==> src/rtl/piccolo_sched.sv <==
`default_nettype none
//------------------------------------------------------------------------------
// Module   : piccolo_sched
// Purpose  : Round-robin two-requester sequencer for a shared iterative Piccolo
//            round core; returns ciphertext with requester ID.
// Revision : 1.0
//------------------------------------------------------------------------------
module piccolo_sched #(
    parameter int ROUNDS80  = 25,
    parameter int ROUNDS128 = 31
) (
    input  logic           clk,
    input  logic           reset,
    input  logic [1:0]     req_valid,
    output logic [1:0]     req_ready,
    input  logic [1:0]     req_version,
    input  logic [0:63]    req_text0,
    input  logic [0:63]    req_text1,
    input  logic [0:127]   req_key0,
    input  logic [0:127]   req_key1,
    output logic           rsp_valid,
    input  logic           rsp_ready,
    output logic           rsp_id,
    output logic [0:63]    rsp_text,
    output logic           busy,
    output logic           core_start,
    output logic           core_step,
    output logic [4:0]     core_round,
    output logic           core_version,
    output logic [0:63]    core_text,
    output logic [0:127]   core_key,
    input  logic [0:63]    core_result
);

    localparam logic [1:0] c_ST_IDLE = 2'd0;
    localparam logic [1:0] c_ST_LOAD = 2'd1;
    localparam logic [1:0] c_ST_RUN  = 2'd2;
    localparam logic [1:0] c_ST_DONE = 2'd3;

    localparam logic [4:0] c_N80  = 5'(ROUNDS80);
    localparam logic [4:0] c_N128 = 5'(ROUNDS128);

    logic [1:0]   r_state;
    logic [1:0]   w_next_state;
    logic         r_last_grant;
    logic         r_cooldown;
    logic         r_id;
    logic         r_version;
    logic [0:63]  r_text;
    logic [0:127] r_key;
    logic [4:0]   r_round;
    logic         r_first_done;
    logic [0:63]  r_rsp_text;

    logic         w_winner;
    logic         w_accept;
    logic [4:0]   w_rounds;
    logic         w_last_round;

    // A tie goes to the requester that did not win last time.
    always_comb begin
        w_winner  = (req_valid == 2'b11) ? ~r_last_grant : req_valid[1];
        req_ready = 2'b00;
        if ((r_state == c_ST_IDLE) && !r_cooldown && (req_valid != 2'b00)) begin
            req_ready = w_winner ? 2'b10 : 2'b01;
        end
        w_accept     = (req_ready != 2'b00);
        w_rounds     = r_version ? c_N128 : c_N80;
        w_last_round = (r_round == w_rounds);
    end

    always_ff @(posedge clk) begin
        if (reset) begin
            r_state <= c_ST_IDLE;
        end else begin
            r_state <= w_next_state;
        end
    end

    always_comb begin
        w_next_state = r_state;
        case (r_state)
            c_ST_IDLE: if (w_accept)     w_next_state = c_ST_LOAD;
            c_ST_LOAD:                   w_next_state = c_ST_RUN;
            c_ST_RUN:  if (w_last_round) w_next_state = c_ST_DONE;
            c_ST_DONE: if (rsp_ready)    w_next_state = c_ST_IDLE;
            default:                     w_next_state = c_ST_IDLE;
        endcase
    end

    always_comb begin
        busy       = (r_state != c_ST_IDLE);
        core_start = (r_state == c_ST_LOAD);
        core_step  = (r_state == c_ST_RUN);
        core_round = core_step ? r_round : 5'd0;
        rsp_valid  = (r_state == c_ST_DONE);
    end

    always_ff @(posedge clk) begin
        if (reset) begin
            r_last_grant <= 1'b1;
            r_cooldown   <= 1'b0;
            r_id         <= 1'b0;
            r_version    <= 1'b0;
            r_text       <= '0;
            r_key        <= '0;
            r_round      <= 5'd0;
            r_first_done <= 1'b0;
            r_rsp_text   <= '0;
        end else begin
            r_first_done <= (r_state == c_ST_RUN) && w_last_round;
            // Blocks acceptance for one IDLE cycle after a response retires.
            r_cooldown   <= (r_state == c_ST_DONE) && rsp_ready;
            if (w_accept) begin
                r_id         <= w_winner;
                r_last_grant <= w_winner;
                r_version    <= req_version[w_winner];
                r_text       <= w_winner ? req_text1 : req_text0;
                r_key        <= w_winner ? req_key1  : req_key0;
            end
            if (r_state == c_ST_LOAD) begin
                r_round <= 5'd1;
            end else if ((r_state == c_ST_RUN) && !w_last_round) begin
                r_round <= r_round + 5'd1;
            end
            if (r_first_done) begin
                r_rsp_text <= core_result;
            end
        end
    end

    // The core result becomes valid on DONE entry; pass it through for that
    // cycle and hold the captured copy afterwards.
    assign rsp_text     = r_first_done ? core_result : r_rsp_text;
    assign rsp_id       = r_id;
    assign core_version = r_version;
    assign core_text    = r_text;
    assign core_key     = r_key;

endmodule
`default_nettype wire

==> config.mk <==
export PLATFORM = ihp-sg13g2
export DESIGN_NAME = piccolo_sched
export DESIGN_NICKNAME = d
export VERILOG_FILES = /design/src/rtl/piccolo_sched.sv
export SDC_FILE = /design/constraint.sdc
export NUM_CORES = 1
export LEC_CHECK = 0
export BUFFER_PORTS_ARGS = -buffer_cell sg13g2_buf_2
export CAP_MARGIN = 20
export CORE_MARGIN = 25
export CORE_UTILIZATION = 45
export CTS_CLUSTER_SIZE = 6
export DETAILED_ROUTE_END_ITERATION = 12
export PLACE_DENSITY = 0.87
export SLEW_MARGIN = 20
export SYNTH_ARGS = -nofsm -noshare
export SYNTH_HDL_FRONTEND = slang
export SYNTH_SLANG_ARGS = --single-unit
==> constraint.sdc <==
create_clock -name clk -period 1.95 [get_ports clk]
set_input_delay 0 -clock clk [delete_from_list [all_inputs] [get_ports clk]]
set_output_delay 0 -clock clk [all_outputs]
set_load 0.05 [all_outputs]
==> summary.md, run 1 <==
| Metric | Value |
|---|---|
| CP bufs+invs | `6` |
| Worst Path Max Fanout | `8` |
| Area of the multi-input gates | `8270 sq um` |
| Worst reg2reg path depth | `10` |
| Routed vias/inst | `between 6 and 7` |
| Initial Util | `between 40% and 50%` |
| Clock Path Buffers | `3` |
| Syn avg cell area | `17.6 sq um` |
| Crit end category | `flop` |
| Sequential fraction of the synthesis area | `54.6%` |
| CP startpoint kind | `flop` |
| DR iter-0 viols | `just over 3000` |
| RSZ-0062 raised after global routing | `yes` |
| First drt pass iteration count | `6` |
| Setup Skew | `roughly 10 ps` |
| Max-Slew Margin vs Limit | `between 80% and 90%` |
| # diodes | `0` |
| # rows | `60` |
| Die height | `approximately 280 um` |
| DP HPWL | `between 70000 and 80000 um` |
| Unique cell type count in the Yosys netlist | `29` |
| GRT Total Usage | `between 10% and 20%` |
| Cells after Synth | `about 1400` |
| Final Wtd Congestion | `between 0.6 and 0.7` |
| Root buffer cell | `buf_8` |
| Share of layout cells above drive strength 1 | `between 20 and 30%` |
| Power, Total | `between 0.015 and 0.02 W` |
| Max-cap violations | `0` |
| Inserted Clock Buffers | `54` |
| Top-Level Pins | `724` |
| Leakage | `1130 nW` |
| Largest net degree at the start of global routing | `9` |
| Remaining Overflow, GRT | `0` |
| Yosys Warn Count | `1` |
| Most common cell on crit path | `buf_2` |
| Die area | `approximately 79000 sq um` |
| Die width | `281 um` |
| #FFs+latches synth | `268` |
| Register area | `between 10000 and 15000 sq um` |
| Post-synthesis cell area | `between 20000 and 25000 sq um` |
| Fmax | `a little over 500 MHz` |
| End of the critical path | `core_key[89]` |
| Number of fill cells | `1493` |
| CTS tree | `built` |
| Worst-Margin Slew | `327 ps` |
| PortBufs | `between 700 and 800` |
| CP cell instances | `nor2_2 > inv_2 > or3_1 > buf_8 > buf_2 > buf_1 > buf_2 > a21oi_1 > a221oi_1 > dlygate4sd3_1` |
| Hold path depth | `3` |
| Clock latency on the worst-skew pair | `320 ps` |
| Crit path required time | `2140 ps` |
| Reg2reg setup slack | `about 5.5 ps` |
| Nets | `about 3400` |
| Metal2 wire length | `approximately 57000 um` |
| Family with the most delay on the worst path | `buffers and inverters` |
| # Taps | `0` |
| Final period utilization | `99.7%` |
| Metal3 wire len | `roughly 49000 um` |
| Vias in the first global route | `18700` |
| Crit. Startpoint | `r_state[1]` |
| Layout area overhead | `76.4%` |
| Clk slew on worst S/H paths | `around 30 ps` |
| DRC Markers | `0` |
| Final wirelength | `between 100000 and 150000 um` |
| Via Count | `roughly 20000` |
| VDD IR max | `~11000 uV` |
| Final setup TNS | `0 ps` |
| Antenna-violating nets left | `0` |
| Endpoints failing hold | `0` |
| Max incr delay on CP | `460 ps` |
| Logic depth of the worst path, buffers included | `10` |
| First-pass GRT wire length | `around 170000 um` |
| Core Footprint | `between 50000 and 60000 sq um` |
| DR top layer | `Metal5` |
| Final setup violation count | `0` |
| Minimum clock period | `between 1500 and 2000 ps` |
| Critical R2R Capture | `core_key[89]` |
| Postcts setup bufs | `0` |
| CTS sink count | `roughly 270` |
| Antenna violations before repair | `0` |
| Max-fanout violation count | `0` |
| Reg-to-Reg Start | `r_state[1]` |
| Max Slew Vio Count | `0` |
| Path type of the worst min-delay path | `in -> reg` |
| Crit path DAT | `about 2100 ps` |
| Critical Path Slowest Stage Cell | `dlygate4sd3_1` |
| Status | `finished clean` |
| Avg WL per Cell | `44.3 um` |
| Power Dens Cells | `approximately 440 nW/um^2` |
| Fin util | `81.2%` |
| Critical path class | `reg -> reg` |
| H-Tree Depth | `3` |
| Metal4 Wirelength | `23100 um` |
==> kinds of logic after synthesis <==
group,share of synthesized area (%)
multiplexers,4.90
buffers and inverters,11.0
flip-flops,54.6
AND/OR/NAND/NOR,10.1
other,0.0302
AO/OA/AOI/OAI,19.4
==> how the worst min path moves through the flow <==
stage / from / end
floorplan: req_key1[0] / core_key[0]
global placement: req_key1[101] / core_key[101]
detailed placement: req_key1[74] / core_key[74]
CTS: core_result[36] / r_rsp_text[36]
global route: core_result[36] / r_rsp_text[36]
finish: core_result[36] / r_rsp_text[36]
==> cells in the mapped netlist <==
| library cell | instances | share of area, % |
|---|---|---|
| inv_1 | 198 | 4.5 |
| dfrbpq_1 | 268 | 55 |
| buf_8 | 21 | 2.1 |
| or3_1 | 2 | 0.11 |
| o21ai_1 | 1 | 0.038 |
| and2_1 | 7 | 0.26 |
| buf_1 | 67 | 2.0 |
| nand3b_1 | 1 | 0.053 |
| inv_2 | 1 | 0.030 |
| a21o_1 | 2 | 0.11 |
| nand3_1 | 2 | 0.075 |
| a221oi_1 | 193 | 12 |
| a21oi_1 | 200 | 7.5 |
| mux2_1 | 65 | 4.9 |
| buf_2 | 21 | 0.79 |
| or2_1 | 1 | 0.038 |
| nor2_2 | 1 | 0.045 |
| a22oi_1 | 1 | 0.045 |
| nand2_1 | 200 | 6.0 |
| buf_16 | 3 | 0.57 |
| tiehi | 1 | 0.030 |
| and4_1 | 1 | 0.060 |
| nor2b_1 | 68 | 2.6 |
| nand4_1 | 1 | 0.045 |
| nor4_1 | 3 | 0.14 |
| nor2_1 | 5 | 0.15 |
| buf_4 | 18 | 1.1 |
| nor3_1 | 9 | 0.34 |
| and3_1 | 3 | 0.16 |
==> registers in the layout (all words and copies together) (netlist names), 2 cells and up <==
register    cells
core_text      64
r_rsp_text     64
r_state         2
core_key      128
r_round         5
==> metal layers <==
metal   up-vias  global-route usage [%]
Metal1     7846                       -
Metal2     9539                    48.4
Metal3     2485                    26.8
Metal4      147                    6.91
Metal5        -                   0.172
==> area by class of cell <==
| cell class | instances | area share [%] |
|---|---|---|
| sequential | 268 | 30.9 |
| clock inverter | 1 | 0.0171 |
| inverter | 199 | 2.56 |
| tie | 268 | 4.58 |
| clock buffer | 57 | 5.63 |
| multi-input combinational | 766 | 19.5 |
| timing repair buffer | 1382 | 36.8 |
==> layout by cell type, fill, tap and decap left out, types with 2 or more instances in the layout <==
cell type        n
buf_2          762
dlygate4sd3_1  450
tiehi          268
dfrbpq_1       267
nand2_1        199
a21oi_1        199
inv_1          198
a221oi_1       193
buf_1          161
nor2b_1         68
mux2_1          65
buf_16          48
buf_8           13
nor3_1           9
and2_1           6
nor2_1           5
buf_4            5
nor4_1           3
and3_1           3
inv_2            2
or3_1            2
nand3_1          2
a21o_1           2
==> worst reg2reg max path, delay by kind of cell (launching register included) <==
kind | cells | stage delay, ps
and+or+nand+nor | 2 | 210
AOI/OAI and AO/OA | 2 | 310
DFF | 1 | 220
buffers and inverters | 6 | 1090
==> report_power, final <==
part / switching [W] / internal [W] / total, W
Clock: 0.00205 / 0.00390 / 0.00595
Sequential: 0.000298 / 0.00815 / 0.00845
Combinational: 0.00261 / 0.00180 / 0.00442
==> stage by stage <==
step / hold slack [ps] / setup slack [ps] / instance area [sq um] / instances
after floorplan: 113 / 723 / 26000 / 1631
after global placement: 177 / 558 / 32600 / 2433
after detailed placement: 179 / 476 / 32600 / 2433
after CTS: 7.82 / 60.7 / 42400 / 2941
after global routing: 9.56 / -60.5 / 42400 / 2941
final: 29.4 / 5.48 / 42400 / 2941
==> timing repair <==
| action | in CTS | in global routing |
|---|---|---|
| hold buffers | 450 | 0 |
| endpoints found under the hold margin | 258 | 0 |
| setup endpoints to repair | 0 | 108 |
| gates resized for setup | 0 | 29 |
Power figures use the tool's default switching activity.
==> inputs of run 2 (changes only) <==
Settings changed: BUFFER_PORTS_ARGS -buffer_cell sg13g2_buf_2 to -buffer_cell sg13g2_buf_4, CORE_UTILIZATION 45 to 35, PLACE_DENSITY 0.87 to 0.72.
==> summary.md, run 2 (same netlist as run 1, synthesis figures left out) <==
| Metric | Value |
|---|---|
| Critical Path Slowest Stage Cell | `dlygate4sd3_1` |
| Non-filler instance count after layout | `2930 (-0.37%)` |
| Crit path required time | `2160 ps (+20 ps)` |
| DRC Markers | `0 (unchanged)` |
| Sw Pwr | `0.00450 W (-9.3%)` |
| Via Count | `17100 (-15%)` |
| Fin util | `68.8% (-12 points)` |
| DP HPWL | `74400 um (+3.0%)` |
| Clk slew on worst S/H paths | `30 ps (about the same)` |
| RSZ-0062 raised after global routing | `yes` |
| Final setup violation count | `0 (unchanged)` |
| Crit path DAT | `2060 ps (-80 ps)` |
| Final period utilization | `95.3% (-4.4 points)` |
| Max Slew Vio Count | `0 (unchanged)` |
| Max-fanout violation count | `0 (unchanged)` |
| Final wirelength | `105000 um (-19%)` |
| Layout area overhead | `92.4%` |
| Top-Level Pins | `724 (unchanged)` |
| Die width | `312 um (+11%)` |
| H-Tree Depth | `3 (unchanged)` |
| Largest net degree at the start of global routing | `9 (unchanged)` |
| Status | `finished clean` |
| # Taps | `0 (unchanged)` |
| Avg WL per Cell | `35.9 um (-19%)` |
| Family with the most delay on the worst path | `buffers and inverters` |
| # rows | `68 (+13%)` |
| Crit end category | `flop` |
| Remaining Overflow, GRT | `0 (unchanged)` |
| Power Dens Cells | `405 nW/um^2 (-8.6%)` |
| First drt pass iteration count | `5 (-1)` |
| # diodes | `0 (unchanged)` |
| CP cell instances | `nor2_2 > inv_2 > or3_1 > buf_8 > buf_1 > buf_1 > buf_1 > a21oi_1 > a221oi_1 > dlygate4sd3_1` |
| Core Footprint | `67200 sq um (+29%)` |
| CP bufs+invs | `6 (unchanged)` |
| Power share of the clock group | `30.9% (-0.7 points)` |
| GRT Total Usage | `13.7% (-6.1 points)` |
| Cell Int Power | `0.0143 W (+2.9%)` |
| Minimum clock period | `1860 ps (-86.6 ps)` |
| Most frequent cells in the layout | `buf_4, dlygate4sd3_1, dfrbpq_1, tiehi, a21oi_1` |
| Post-Place Cells | `2421 (-0.49%)` |
| Routed vias/inst | `5.82 (-14%)` |
| Die area | `97400 sq um (+23%)` |
| Critical path class | `reg -> reg` |
| Leakage | `1880 nW (+66%)` |
| Inserted Clock Buffers | `54 (unchanged)` |
| Fmax | `538 MHz (+4.7%)` |
| Vias in the first global route | `17000 (-9.1%)` |
| Worst-Margin Slew | `346 ps (+19.2 ps)` |
| CTS sink count | `268 (unchanged)` |
| Antenna-violating nets left | `0 (unchanged)` |
| Setup Skew | `12.2 ps (+1.70 ps)` |
| Root buffer cell | `buf_8` |
| Max-Slew Margin vs Limit | `86.2% (-0.77 points)` |
| Number of fill cells | `2704 (+81%)` |
| DR iter-0 viols | `1606 (-48%)` |
| Most common cell on crit path | `buf_1` |
| First-pass GRT wire length | `148000 um (-15%)` |
| Final Wtd Congestion | `0.665 (+4.2%)` |
| Flop pwr share | `44.8% (about the same)` |
| PortBufs | `723 (unchanged)` |
| Net Sw Frac | `24.0% (-2.4 points)` |
| VDD IR max | `7000 uV (-36%)` |
| Largest register FFs | `128 (unchanged)` |
| Max incr delay on CP | `410 ps (-50 ps)` |
| CTS tree | `built` |
| Nets | `3383 (-0.32%)` |
| Clock latency on the worst-skew pair | `340 ps (+20 ps)` |
| Antenna violations before repair | `0 (unchanged)` |
| Path type of the worst min-delay path | `in -> reg` |
| Clock Path Buffers | `3 (unchanged)` |
| Commonest non-fill, non-tap cell in the layout | `buf_4` |
| Max-cap violations | `0 (unchanged)` |
| Postcts setup bufs | `0 (unchanged)` |
| Worst Path Max Fanout | `8 (unchanged)` |
| Share of layout cells above drive strength 1 | `27.9% (-0.51 points)` |
| Combinational share of power | `24.3% (+0.8 points)` |
| CP startpoint kind | `flop` |
| Endpoints failing hold | `0 (unchanged)` |
| Die height | `312 um (+11%)` |
| Initial Util | `35.8% (-10 points)` |
[run 2: changes by cell type in the layout (fill, tap and decap cells not counted), sizes merged]
cell         change
dlygate4sd3      +1
buf             -12
[run 2: through the flow]
step                      setup TNS [ps]  area (sq um)  hold WS (ps)  total power [W]  setup WS, ps
after floorplan                        0         26000           113           0.0103           723
after global placement                 0         36500           176           0.0118           503
after detailed placement               0         36500           181           0.0119           433
after CTS                              0         46200          18.4           0.0186          63.9
after global routing               -52.9         46300          35.5           0.0193         -16.3
final                                  0         46300          65.1           0.0188          92.1
[run 2: final timing paths]
check               start            to  slack (ps)  cells past startpoint
max            r_state[1]  core_key[44]          90                     10
min reg2reg        rsp_id        rsp_id         310                      2
min          req_valid[0]    r_state[0]          70                      5
max reg2reg    r_state[1]  core_key[44]          90                     10
[run 2: worst reg2reg max path, stage by stage (launching register included)]
cell and delay (ps):
dfrbpq_1 260, nor2_2 80, inv_2 50, or3_1 130, buf_8 110, buf_1 160, buf_1 170, buf_1 150
a21oi_1 60, a221oi_1 160, dlygate4sd3_1 410
[run 2: power by group through the flow]
| stage | combinational (W) | clock, W | sequential (W) |
|---|---|---|---|
| detailed placement | 0.00343 | 0 | 0.00843 |
| finish | 0.00456 | 0.00580 | 0.00840 |
| CTS | 0.00437 | 0.00581 | 0.00838 |
| global route | 0.00479 | 0.00605 | 0.00844 |
| global placement | 0.00338 | 0 | 0.00841 |
| floorplan | 0.00112 | 0 | 0.00922 |
[run 2: what timing repair did]
item                       CTS  global route
hold buffers               451             0
setup endpoints to repair    0            42
gates resized for setup      0            16
hold endpoints to repair   260             0
[run 2: routing by layer]
metal / wire (um) / track usage, %
Metal2: 52900 / 34.8
Metal3: 43500 / 20.1
Metal4: 8580 / 1.56
Metal5: 252 / 0.0701
[run 2: final cells by class]
cell class / count / area (sq um) / area share (%)
clock buffer: 57 / 2390 / 5.16
clock inverter: 1 / 7.26 / 0.0157
sequential: 268 / 13100 / 28.4
inverter: 199 / 1090 / 2.35
multi-input combinational: 766 / 8270 / 17.9
tie: 268 / 1950 / 4.20
timing repair buffer: 1371 / 19400 / 42.0
==> inputs of run 3 (changes only) <==
Settings changed: GPL_ROUTABILITY_DRIVEN set to 0, GPL_TIMING_DRIVEN set to 0.
==> summary.md, run 3 (same netlist as run 1, synthesis figures left out) <==
| Metric | Value |
|---|---|
| Via Count | `17800 (+4.2%)` |
| RSZ-0062 raised after global routing | `no` |
| H-Tree Depth | `3 (unchanged)` |
| Nets | `3436 (+1.6%)` |
| Vias in the first global route | `17900 (+5.3%)` |
| Die width | `312 um (unchanged)` |
| Net Sw Frac | `25.2% (+1.2 points)` |
| CTS sink count | `268 (unchanged)` |
| Top-Level Pins | `724 (unchanged)` |
| First drt pass iteration count | `5 (unchanged)` |
| # rows | `68 (unchanged)` |
| Failing checks | `negative hold slack` |
| Max incr delay on CP | `240 ps (-170 ps)` |
| Initial Util | `35.8% (unchanged)` |
| Setup Skew | `13.1 ps (+0.953 ps)` |
| Layout area overhead | `96.3%` |
| Final wirelength | `120000 um (+14%)` |
| Postcts setup bufs | `0 (unchanged)` |
| Max-Slew Margin vs Limit | `87.1% (+0.91 points)` |
| Die height | `312 um (unchanged)` |
| CP cell instances | `buf_8 > buf_4 > nor2_2 > inv_2 > or3_1 > buf_4 > buf_4 > buf_2 > buf_4 > buf_1 > a21oi_1 > a221oi_1` |
| End of the critical path | `core_key[3]` |
| Minimum clock period | `1870 ps (+7.54 ps)` |
| Post-Layout Inst Area | `47200 sq um (+2.0%)` |
| Largest register FFs | `128 (unchanged)` |
| Reg-to-Reg Start | `r_state[0]` |
| DR iter-0 viols | `1759 (+9.5%)` |
| Reg2reg setup slack | `80 ps (about the same)` |
| Critical path class | `reg -> reg` |
| Avg WL per Cell | `40.3 um (+12%)` |
| Fmax | `536 MHz (-0.40%)` |
| Antenna-violating nets left | `0 (unchanged)` |
| Root buffer cell | `buf_8` |
| GRT Total Usage | `15.5% (+1.8 points)` |
| Worst Path Max Fanout | `8 (unchanged)` |
| Logic depth of the worst path, buffers included | `12 (+2)` |
| Routed vias/inst | `5.96 (+2.3%)` |
| Crit end category | `flop` |
| Sw Pwr | `0.00476 W (+5.8%)` |
| Clock latency on the worst-skew pair | `340 ps (about the same)` |
| Max-fanout violation count | `0 (unchanged)` |
| Final worst setup slack | `84.5 ps (-7.54 ps)` |
| Worst reg2reg path depth | `12 (+2)` |
| Largest net degree at the start of global routing | `9 (unchanged)` |
| Most common cell on crit path | `buf_4` |
| Final setup violation count | `0 (unchanged)` |
| Clk slew on worst S/H paths | `30 ps (about the same)` |
| Crit. Startpoint | `r_state[0]` |
| Remaining Overflow, GRT | `0 (unchanged)` |
| CTS tree | `built` |
| Final period utilization | `95.7% (+0.39 points)` |
| Combinational share of power | `24.7% (+0.4 points)` |
| Die area | `97400 sq um (unchanged)` |
| Crit path required time | `2120 ps (-40 ps)` |
| First-pass GRT wire length | `165000 um (+11%)` |
| PortBufs | `722 (-0.14%)` |
| Flop pwr share | `44.4% (-0.4 points)` |
| DRC Markers | `0 (unchanged)` |
| Inserted Clock Buffers | `54 (unchanged)` |
| Clock Path Buffers | `3 (unchanged)` |
| # diodes | `0 (unchanged)` |
| Path type of the worst min-delay path | `in -> reg` |
| Power share of the clock group | `30.9% (about the same)` |
| Power, Total | `0.0189 W (+0.89%)` |
| Worst slack, placed | `-527 ps (-960 ps)` |
| Number of fill cells | `2648 (-2.1%)` |
| Critical R2R Capture | `core_key[3]` |
| Antenna violations before repair | `0 (unchanged)` |
| Share of layout cells above drive strength 1 | `29.1% (+1.2 points)` |
| Leakage | `1840 nW (-2.2%)` |
| Register area | `13100 sq um (unchanged)` |
| DP HPWL | `84100 um (+13%)` |
| Post-placement cell area | `37400 sq um (+2.4%)` |
| Critical Path Slowest Stage Cell | `buf_1` |
| Worst-Margin Slew | `323 ps (-22.7 ps)` |
| CP bufs+invs | `8 (+2)` |
| VDD IR max | `16600 uV (+140%)` |
| CP startpoint kind | `flop` |
| Max-cap violations | `0 (unchanged)` |
| Cell Int Power | `0.0142 W (-0.66%)` |
| Crit path DAT | `2030 ps (-30 ps)` |
| Family with the most delay on the worst path | `buffers and inverters` |
| Core Footprint | `67200 sq um (unchanged)` |
| Area of the multi-input gates | `8270 sq um (about the same)` |
| Status | `finished with violations` |
| Endpoints failing hold | `1 (+1)` |
| Power Dens Cells | `401 nW/um^2 (-1.1%)` |
| WHS | `-27.7 ps (-92.8 ps)` |
| Commonest non-fill, non-tap cell in the layout | `buf_4` |
| Max Slew Vio Count | `0 (unchanged)` |
| # Taps | `0 (unchanged)` |
| Most frequent cells in the layout | `buf_4, dlygate4sd3_1, dfrbpq_1, tiehi` |
==> run 3: changes by cell type in the layout (fill, tap and decap cells not counted) <==
cell / delta
nand2_2: -1
buf_4: +17
nand2_1: +1
buf_16: +4
nor2_2: +1
nor2_1: -1
buf_8: +17
dlygate4sd3_1: -2
buf_2: +15
and2_2: -1
and2_1: +1
buf_1: +2
==> run 3: cell type report <==
class                           instances  area share (%)
Buffer                                130            3.32
Clock buffer                           57            5.06
Clock inverter                          1          0.0154
Inverter                              199            2.30
Multi-Input combinational cell        766            17.5
Sequential cell                       268            27.8
Tie cell                              268            4.12
Timing Repair Buffer                 1294            39.9
==> run 3: metal layers <==
metal   wire length, um  share of wire (%)  global-route usage [%]  vias to the layer above
Metal2            58500                 49                    37.7                     8659
Metal3            50200                 42                    23.1                     1167
Metal4            11400                9.5                    3.07                       19
Metal1                -                  -                       -                     7936
Metal5              102              0.085                       0                        -
==> run 3: worst min-delay path, cell delays in order <==
cell	delay, ps
buf_4	60
a21oi_1	120
a221oi_1	90
==> run 3: what timing repair did <==
item | CTS | global route
hold buffers | 450 | 8
resized for setup | 9 | 24
pin swaps | 0 | 6
endpoints found under the hold margin | 260 | 8
setup endpoints to repair | 173 | 79
==> run 3: power by group through the flow <==
| stage | Clock, W | Sequential [W] | Combinational, W |
|---|---|---|---|
| after global routing | 0.00606 | 0.00843 | 0.00490 |
| after CTS | 0.00580 | 0.00837 | 0.00449 |
| after floorplan | 0 | 0.00922 | 0.00112 |
| after global placement | 0 | 0.00840 | 0.00360 |
| after detailed placement | 0 | 0.00842 | 0.00380 |
| final | 0.00584 | 0.00840 | 0.00468 |
==> run 3: worst min path at each step <==
stage | start | to | slack [ps] | depth (start not counted)
global route | req_key0[114] | core_key[114] | 20 | 3
finish | req_key0[114] | core_key[114] | -30 | 3
floorplan | req_key1[0] | core_key[0] | 110 | 2
CTS | reset | r_round[0] | 20 | 3
global placement | req_text1[63] | core_text[63] | 180 | 3
detailed placement | req_key1[59] | core_key[59] | 180 | 3
==> run 3: through the flow <==
step           TNS, ps  instances  utilization (%)
3_5_place_dp    -69210       2476             55.6
6_report             0       2983             70.2
3_3_place_gp         0       2353             54.2
2_1_floorplan        0       1631                -
5_1_grt              0       2983             70.2
4_1_cts              0       2984             70.1
